[src/rtl/riscV_unrn_pkg.sv]
// Shared trap definitions: mcause codes, memory access encodings, trap FSM states
// and the default address windows used by trap_ctrl.
package riscV_unrn_pkg;

  typedef enum logic [3:0] {
    MEM_NONE = 4'b0000,
    MEM_LB   = 4'b1000,
    MEM_LH   = 4'b1001,
    MEM_LW   = 4'b1010,
    MEM_SB   = 4'b1100,
    MEM_SH   = 4'b1101,
    MEM_SW   = 4'b1110
  } mem_inst_type_t;

  localparam logic [31:0] M_INSTR_MISALIGN = 32'd0;
  localparam logic [31:0] M_INSTR_AFAULT   = 32'd1;
  localparam logic [31:0] M_ILLEGAL_INSTR  = 32'd2;
  localparam logic [31:0] M_BREAKPOINT     = 32'd3;
  localparam logic [31:0] M_LOAD_MISALIGN  = 32'd4;
  localparam logic [31:0] M_LOAD_AFAULT    = 32'd5;
  localparam logic [31:0] M_STORE_MISALIGN = 32'd6;
  localparam logic [31:0] M_STORE_AFAULT   = 32'd7;

  localparam logic [30:0] M_TIMER_IRQ      = 31'd7;
  localparam logic [30:0] M_LOCAL_IRQ_BASE = 31'd16;

  localparam logic [31:0] DEF_PC_BASE   = 32'h0000_0000;
  localparam logic [31:0] DEF_PC_LIMIT  = 32'h0000_FFFF;
  localparam logic [31:0] DEF_MEM_BASE  = 32'h0000_0000;
  localparam logic [31:0] DEF_MEM_LIMIT = 32'h0000_FFFF;

  typedef enum logic [1:0] {
    ST_IDLE    = 2'd0,
    ST_HANDLER = 2'd1,
    ST_HALT    = 2'd2
  } trap_state_t;

  // Channel 0 is the machine timer; local channels start at code 16.
  function automatic logic [30:0] irq_code(input logic [31:0] idx);
    return (idx == 32'd0) ? M_TIMER_IRQ : (M_LOCAL_IRQ_BASE + idx[30:0] - 31'd1);
  endfunction

  // Inclusive window test done as one unsigned compare, so a zero base is not a constant compare.
  function automatic logic in_range(input logic [31:0] a, input logic [31:0] base,
                                    input logic [31:0] limit);
    return (a - base) <= (limit - base);
  endfunction

endpackage

[src/rtl/trap_ctrl_irq_pending.sv]
// Per-channel interrupt capture (edge or level), clear-on-take and a
// lowest-index-wins priority encoder over the enabled pending set.
module trap_ctrl_irq_pending #(
  parameter int                 N_IRQ         = 4,
  parameter logic [N_IRQ-1:0]   IRQ_EDGE_MASK = '0,
  parameter int                 IDX_W         = 2
) (
  input  logic             clk,
  input  logic             rst,
  input  logic [N_IRQ-1:0] irq_i,
  input  logic [N_IRQ-1:0] mie_i,
  input  logic             take_i,
  output logic [N_IRQ-1:0] pending_o,
  output logic             valid_o,
  output logic [IDX_W-1:0] idx_o
);

  logic [N_IRQ-1:0] irq_q, pending_q, pending_d, masked, take_mask;

  always_comb begin
    masked    = pending_q & mie_i;
    valid_o   = |masked;
    idx_o     = '0;
    for (int k = N_IRQ - 1; k >= 0; k--) begin
      if (masked[k]) idx_o = IDX_W'(k);
    end
    take_mask = '0;
    if (take_i) take_mask[idx_o] = 1'b1;
  end

  genvar gi;
  generate
    for (gi = 0; gi < N_IRQ; gi++) begin : g_chan
      if (IRQ_EDGE_MASK[gi]) begin : g_edge
        // A fresh edge in the take cycle keeps the bit set.
        assign pending_d[gi] = (pending_q[gi] & ~take_mask[gi]) | (irq_i[gi] & ~irq_q[gi]);
      end else begin : g_level
        assign pending_d[gi] = irq_i[gi];
      end
    end
  endgenerate

  always_ff @(posedge clk) begin
    if (rst) begin
      irq_q     <= '0;
      pending_q <= '0;
    end else begin
      irq_q     <= irq_i;
      pending_q <= pending_d;
    end
  end

  assign pending_o = pending_q;

endmodule

[src/rtl/trap_ctrl.sv]
// Trap controller: synchronous exception detection, interrupt arbitration,
// registered trap-entry payload and nested-handler depth tracking.
module trap_ctrl
  import riscV_unrn_pkg::*;
#(
  parameter int               N_IRQ         = 4,
  parameter logic [N_IRQ-1:0] IRQ_EDGE_MASK = '0,
  parameter int               MAX_NEST      = 2,
  parameter logic [31:0]      PC_BASE       = DEF_PC_BASE,
  parameter logic [31:0]      PC_LIMIT      = DEF_PC_LIMIT,
  parameter logic [31:0]      MEM_BASE      = DEF_MEM_BASE,
  parameter logic [31:0]      MEM_LIMIT     = DEF_MEM_LIMIT
) (
  input  logic                          clk,
  input  logic                          rst,
  input  logic                          valid_i,
  input  logic [31:0]                   pc_i,
  input  logic                          should_jump_i,
  input  logic [31:0]                   pc_jump_dst_i,
  input  logic [31:0]                   data_addr_i,
  input  mem_inst_type_t                mem_type_i,
  input  logic                          inst_invalid_i,
  input  logic                          priv_exc_i,
  input  logic [31:0]                   priv_cause_i,
  input  logic                          mret_i,
  input  logic [N_IRQ-1:0]              irq_i,
  input  logic [N_IRQ-1:0]              mie_i,
  input  logic                          mstatus_mie_i,
  input  logic [31:0]                   mtvec_i,
  output logic                          trap_o,
  output logic [31:0]                   trap_cause_o,
  output logic [31:0]                   trap_val_o,
  output logic [31:0]                   epc_o,
  output logic [31:0]                   trap_pc_o,
  output logic [N_IRQ-1:0]              irq_pending_o,
  output logic [$clog2(MAX_NEST+1)-1:0] nest_o,
  output logic                          halted_o
);

  localparam int NW    = $clog2(MAX_NEST + 1);
  localparam int IDX_W = (N_IRQ > 1) ? $clog2(N_IRQ) : 1;

  trap_state_t state_q, state_d;
  logic        trap_q, trap_d, halted_q, halted_d;
  logic [31:0] cause_q, cause_d, tval_q, tval_d, epc_q, epc_d, tpc_q, tpc_d;
  logic [NW-1:0] nest_q, nest_d;

  logic             irq_valid, irq_take;
  logic [IDX_W-1:0] irq_idx;
  logic [30:0]      code;
  logic [31:0]      base;
  logic             exc, exc_hit, is_load, is_store, misalign;
  logic [31:0]      exc_cause, exc_tval;

  trap_ctrl_irq_pending #(
    .N_IRQ(N_IRQ), .IRQ_EDGE_MASK(IRQ_EDGE_MASK), .IDX_W(IDX_W)
  ) u_irq (
    .clk(clk), .rst(rst), .irq_i(irq_i), .mie_i(mie_i), .take_i(irq_take),
    .pending_o(irq_pending_o), .valid_o(irq_valid), .idx_o(irq_idx)
  );

  assign irq_take = (state_q == ST_IDLE) && valid_i && mstatus_mie_i && irq_valid;
  assign code     = irq_code(32'(irq_idx));
  assign base     = {mtvec_i[31:2], 2'b00};

  always_comb begin
    is_load   = (mem_type_i == MEM_LB) || (mem_type_i == MEM_LH) || (mem_type_i == MEM_LW);
    is_store  = (mem_type_i == MEM_SB) || (mem_type_i == MEM_SH) || (mem_type_i == MEM_SW);
    misalign  = (((mem_type_i == MEM_LH) || (mem_type_i == MEM_SH)) && data_addr_i[0]) ||
                (((mem_type_i == MEM_LW) || (mem_type_i == MEM_SW)) && (data_addr_i[1:0] != 2'b00));
    exc_hit   = 1'b1;
    exc_cause = '0;
    exc_tval  = pc_i;
    if (should_jump_i && (pc_jump_dst_i[1:0] != 2'b00)) begin
      exc_cause = M_INSTR_MISALIGN;
      exc_tval  = pc_jump_dst_i;
    end else if (!in_range(pc_i, PC_BASE, PC_LIMIT)) begin
      exc_cause = M_INSTR_AFAULT;
    end else if (inst_invalid_i) begin
      exc_cause = M_ILLEGAL_INSTR;
    end else if (priv_exc_i) begin
      exc_cause = priv_cause_i;
    end else if ((is_load || is_store) && !in_range(data_addr_i, MEM_BASE, MEM_LIMIT)) begin
      exc_cause = is_load ? M_LOAD_AFAULT : M_STORE_AFAULT;
      exc_tval  = data_addr_i;
    end else if ((is_load || is_store) && misalign) begin
      exc_cause = is_load ? M_LOAD_MISALIGN : M_STORE_MISALIGN;
      exc_tval  = data_addr_i;
    end else begin
      exc_hit   = 1'b0;
    end
    exc = valid_i && exc_hit;
  end

  always_comb begin
    state_d  = state_q;
    trap_d   = 1'b0;
    cause_d  = cause_q;
    tval_d   = tval_q;
    epc_d    = epc_q;
    tpc_d    = tpc_q;
    nest_d   = nest_q;
    halted_d = halted_q;
    case (state_q)
      ST_IDLE: begin
        if (irq_take) begin
          trap_d  = 1'b1;
          cause_d = {1'b1, code};
          tval_d  = '0;
          epc_d   = pc_i;
          tpc_d   = (mtvec_i[1:0] == 2'b01) ? (base + {code[29:0], 2'b00}) : base;
          nest_d  = NW'(1);
          state_d = ST_HANDLER;
        end else if (exc) begin
          trap_d  = 1'b1;
          cause_d = exc_cause;
          tval_d  = exc_tval;
          epc_d   = pc_i;
          tpc_d   = base;
          nest_d  = NW'(1);
          state_d = ST_HANDLER;
        end
      end
      ST_HANDLER: begin
        if (exc) begin
          if (nest_q < NW'(MAX_NEST)) begin
            trap_d  = 1'b1;
            cause_d = exc_cause;
            tval_d  = exc_tval;
            epc_d   = pc_i;
            tpc_d   = base;
            nest_d  = nest_q + NW'(1);
          end else begin
            state_d  = ST_HALT;
            halted_d = 1'b1;
          end
        end else if (mret_i) begin
          nest_d = nest_q - NW'(1);
          if (nest_q == NW'(1)) state_d = ST_IDLE;
        end
      end
      ST_HALT: ;
      default: state_d = ST_IDLE;
    endcase
  end

  always_ff @(posedge clk) begin
    if (rst) begin
      state_q  <= ST_IDLE;
      trap_q   <= 1'b0;
      cause_q  <= '0;
      tval_q   <= '0;
      epc_q    <= '0;
      tpc_q    <= '0;
      nest_q   <= '0;
      halted_q <= 1'b0;
    end else begin
      state_q  <= state_d;
      trap_q   <= trap_d;
      cause_q  <= cause_d;
      tval_q   <= tval_d;
      epc_q    <= epc_d;
      tpc_q    <= tpc_d;
      nest_q   <= nest_d;
      halted_q <= halted_d;
    end
  end

  assign trap_o       = trap_q;
  assign trap_cause_o = cause_q;
  assign trap_val_o   = tval_q;
  assign epc_o        = epc_q;
  assign trap_pc_o    = tpc_q;
  assign nest_o       = nest_q;
  assign halted_o     = halted_q;

endmodule

[config.mk]
export PLATFORM = asap7
export DESIGN_NAME = trap_ctrl
export DESIGN_NICKNAME = d
export VERILOG_FILES = /design/src/rtl/riscV_unrn_pkg.sv /design/src/rtl/trap_ctrl_irq_pending.sv /design/src/rtl/trap_ctrl.sv
export SDC_FILE = /design/constraint.sdc
export NUM_CORES = 1
export LEC_CHECK = 0
export BUFFER_PORTS_ARGS = -buffer_cell BUFx2_ASAP7_75t_R
export CAP_MARGIN = 15
export CORE_UTILIZATION = 41
export CORNER = TC
export CTS_BUF_LIST = BUFx2_ASAP7_75t_R
export DETAILED_ROUTE_END_ITERATION = 10
export GPL_TIMING_DRIVEN = 1
export PLACE_DENSITY = 0.71
export SLEW_MARGIN = 20
export SYNTH_ARGS = -nofsm -noshare
export SYNTH_HDL_FRONTEND = slang
export SYNTH_SLANG_ARGS = --single-unit
[constraint.sdc]
# times in ps, capacitances in fF
create_clock -name clk -period 460 [get_ports clk]
set_clock_uncertainty 15 [all_clocks]
set_input_delay 115 -clock clk [delete_from_list [all_inputs] [get_ports clk]]
set_output_delay 115 -clock clk [all_outputs]
set_load 1 [all_outputs]
==> summary.md <==
| Metric | Value |
|---|---|
| Status | `complete, no violations` |
| Root Driver | `BUFx2` |
| Placed instance area | `137.7 sq um` |
| First-pass detailed-route iteration total | `4` |
| Layout fillers | `1508` |
| Hold slack final | `27.69 ps` |
| Core Area | `265.1 sq um` |
| Num CTS Buffers | `17` |
| Post-route ant nets | `0` |
| # setup viols final | `0` |
| Total GRT Usage | `0.1065` |
| Die ar. | `339.4 sq um` |
| Synth cell types | `36` |
| Synthesized area per cell | `0.1214 sq um` |
| Die Y-Extent | `18.42 um` |
| Number of global-route vias before repair | `8930` |
| Min Clock Period, post-route | `432.0 ps` |
| Layout area overhead | `27.51%` |
| Worst EP required | `524 ps` |
| Largest net degree at the start of global routing | `105` |
| Area occupied by multi-input gates | `58.20 sq um` |
| Clk Latency, worst-skew pair | `83 ps` |
| ANT cells | `0` |
| Max_cap viols | `0` |
| Max frequency | `2315 MHz` |
| Final instance area | `141.0 sq um` |
| Row Count | `60` |
| Routed wire length | `3087 um` |
| Leak | `125.0 nW` |
| Clk slew on worst S/H paths | `40 ps` |
| Routability-driven placement congestion ratio | `0.5518` |
| YS warnings | `1` |
| First-iteration detailed-routing DRC count | `177` |
| Sequential element share of the synthesized area | `0.3586` |
| RSZ-0062 raised after global routing | `no` |
| HP Class | `in -> reg` |
| Worst setup EP type | `register` |
| Global route total overflow | `0` |
| First-pass GRT wire length | `4670 um` |
| Final routed DRC violation total | `0` |
| Synth Cell Area | `110.6 sq um` |
| Share of cells above drive strength 1 | `0.5153` |
| PortBufs | `313` |
| Maximum root-to-sink buffer count | `2` |
| Placed insts | `1331` |
| CP arrival | `496 ps` |
| Via density | `7.053` |
| CTS tree | `built` |
| Pwr dens | `5983 nW/um^2` |
| Design Power | `0.8438 mW` |
| Seq cells post-synth | `136` |
| Final Instance Count excl. Fillers | `1364` |
| Final period util | `0.9390` |
| Slew margin rel. | `0.5417` |
| Io pins | `316` |
| Crit Path Max Fanout | `12` |
| Max VDD drop | `2.547 mV` |
| Resized Gates After CTS | `0` |
| Post-DP HPWL | `2345 um` |
| Final-report max-slew violation count | `0` |
| Initial core utilization | `0.4173` |
| Routed vias | `9620` |
| Nets@finish | `1414` |
| Commonest non-fill, non-tap cell in the layout | `BUFx2` |
| Hold-fix buffers, CTS | `0` |
| Most frequent cells in the layout | `331 x BUFx2, 161 x INVx1, 135 x DFFHQNx1, 116 x AO21x1, 74 x OA211x2` |
| H-Tree Depth | `4` |
| Hold Vio Cnt, Final | `0` |
| WL/cell | `2.263 um` |
| Worst-margin pin slew | `146.7 ps` |
| Gate Count Post-Synth | `911` |
| Startpoint types | `register` |
| Post-CTS Setup Inserts | `0` |
| Crit path kind | `reg -> reg` |
| Reg area | `39.69 sq um` |
| Die X | `18.42 um` |
| TritonCTS Sinks | `136` |
cells by family after synthesis:
kind of cell | after synthesis | share of synthesized area
AO/OA/AOI/OAI | 281 | 0.2891
XOR/XNOR | 29 | 0.04205
adder cells (fa/ha/maj) | 3 | 0.005537
buffers and inverters | 237 | 0.1171
flip-flops | 136 | 0.3586
other | 1 | 0.0003955
AND/OR/NAND/NOR | 224 | 0.1873
worst paths after layout:
check	from	to	slack [ps]	depth (start not counted)
min reg2reg	halted_o$_SDFFE_PP0P_	halted_o$_SDFFE_PP0P_	38	1
max reg2reg	u_irq.pending_o[3]$_SDFF_PP0_	trap_pc_o[9]$_SDFFE_PP0P_	28	14
max	u_irq.pending_o[3]$_SDFF_PP0_	trap_pc_o[9]$_SDFFE_PP0P_	28	14
min	irq_i[2]	u_irq.pending_o[2]$_SDFF_PP0_	28	2
synth_stat cells:
library cell  number  share of area
BUFx3              6         0.0047
OR2x2             51          0.040
INVx1            164          0.065
OAI21x1            6         0.0063
NOR2x1            18          0.014
DFFHQNx1         136           0.36
NAND3x1            3         0.0044
AOI211x1          33          0.052
AOI21x1            3         0.0032
NOR3x1             2         0.0029
OA211x2           74          0.078
TIELOx1            1        0.00040
AND4x1            18          0.017
BUFx2             62          0.041
AND3x1            48          0.038
OA31x2             1         0.0020
XOR2x2            24          0.035
OR4x1              8         0.0074
AND5x1             7         0.0074
AO22x1             1         0.0012
OR5x1              3         0.0032
AO32x2            30          0.036
AO32x1             2         0.0021
BUFx6f             5         0.0066
AO222x2            1         0.0016
AOI22x1            1         0.0013
FAx1               3         0.0055
AOI221x1           2         0.0037
AO21x1           116          0.092
NAND2x2            1         0.0013
OA21x2            11          0.010
OR3x1             18          0.014
AND2x2            31          0.025
OR4x2              1         0.0011
NAND2x1           15          0.012
XNOR2x2            5         0.0073
power breakdown:
part | switching (mW) | internal, mW
Combinational | 0.114 | 0.131
Sequential | 0.0104 | 0.386
Clock | 0.148 | 0.0542
Total | 0.273 | 0.571
per-layer routing:
layer,vias to the layer above,wire [um],GRT usage
M2,4966,1127,0.2418
M6,0,0,0
M3,725,1377,0.2017
M1,3755,-,-
M5,0,186,0.03840
M4,174,396,0.04243
M7,-,0,0
through the flow:
| stage | setup TNS (ps) | utilization | setup slack (ps) |
|---|---|---|---|
| 2_1_floorplan | -1527 | - | -22.96 |
| 4_1_cts | 0 | 0.5304 | 28.52 |
| 5_1_grt | 0 | 0.5321 | 13.79 |
| 3_5_place_dp | -4271 | 0.5193 | -40.83 |
| 6_report | 0 | 0.5321 | 28.04 |
| 3_3_place_gp | -3871 | 0.5193 | -37.83 |
state kept, by name, summed over array words and instances, names as in the netlist:
signal           count
halted_o             1
trap_cause_o        32
epc_o               32
trap_val_o          32
nest_o               2
u_irq.pending_o      4
state_q              2
trap_pc_o           30
trap_o               1
worst max-delay path, cell delays in order (launching register included):
cell and delay (ps):
DFFHQNx1 57, INVx1 14, OA211x2 39, OA21x2 27
INVx2 10, AND2x4 19, FAx1 21, INVx1 19
AND3x1 26, OA211x2 28, OA211x2 46, BUFx3 32
AO21x1 20, AND4x1 38, AOI211x1 15
area by class of cell:
cell class	instances	area share
clock buffer	18	0.009304
clock inverter	14	0.01158
inverter	164	0.05148
multi-input combinational	537	0.4127
sequential	136	0.2814
tap	120	0.02481
tie	2	0.0006203
timing repair buffer	373	0.2081
No activity file was read; power rests on OpenSTA's default activity.
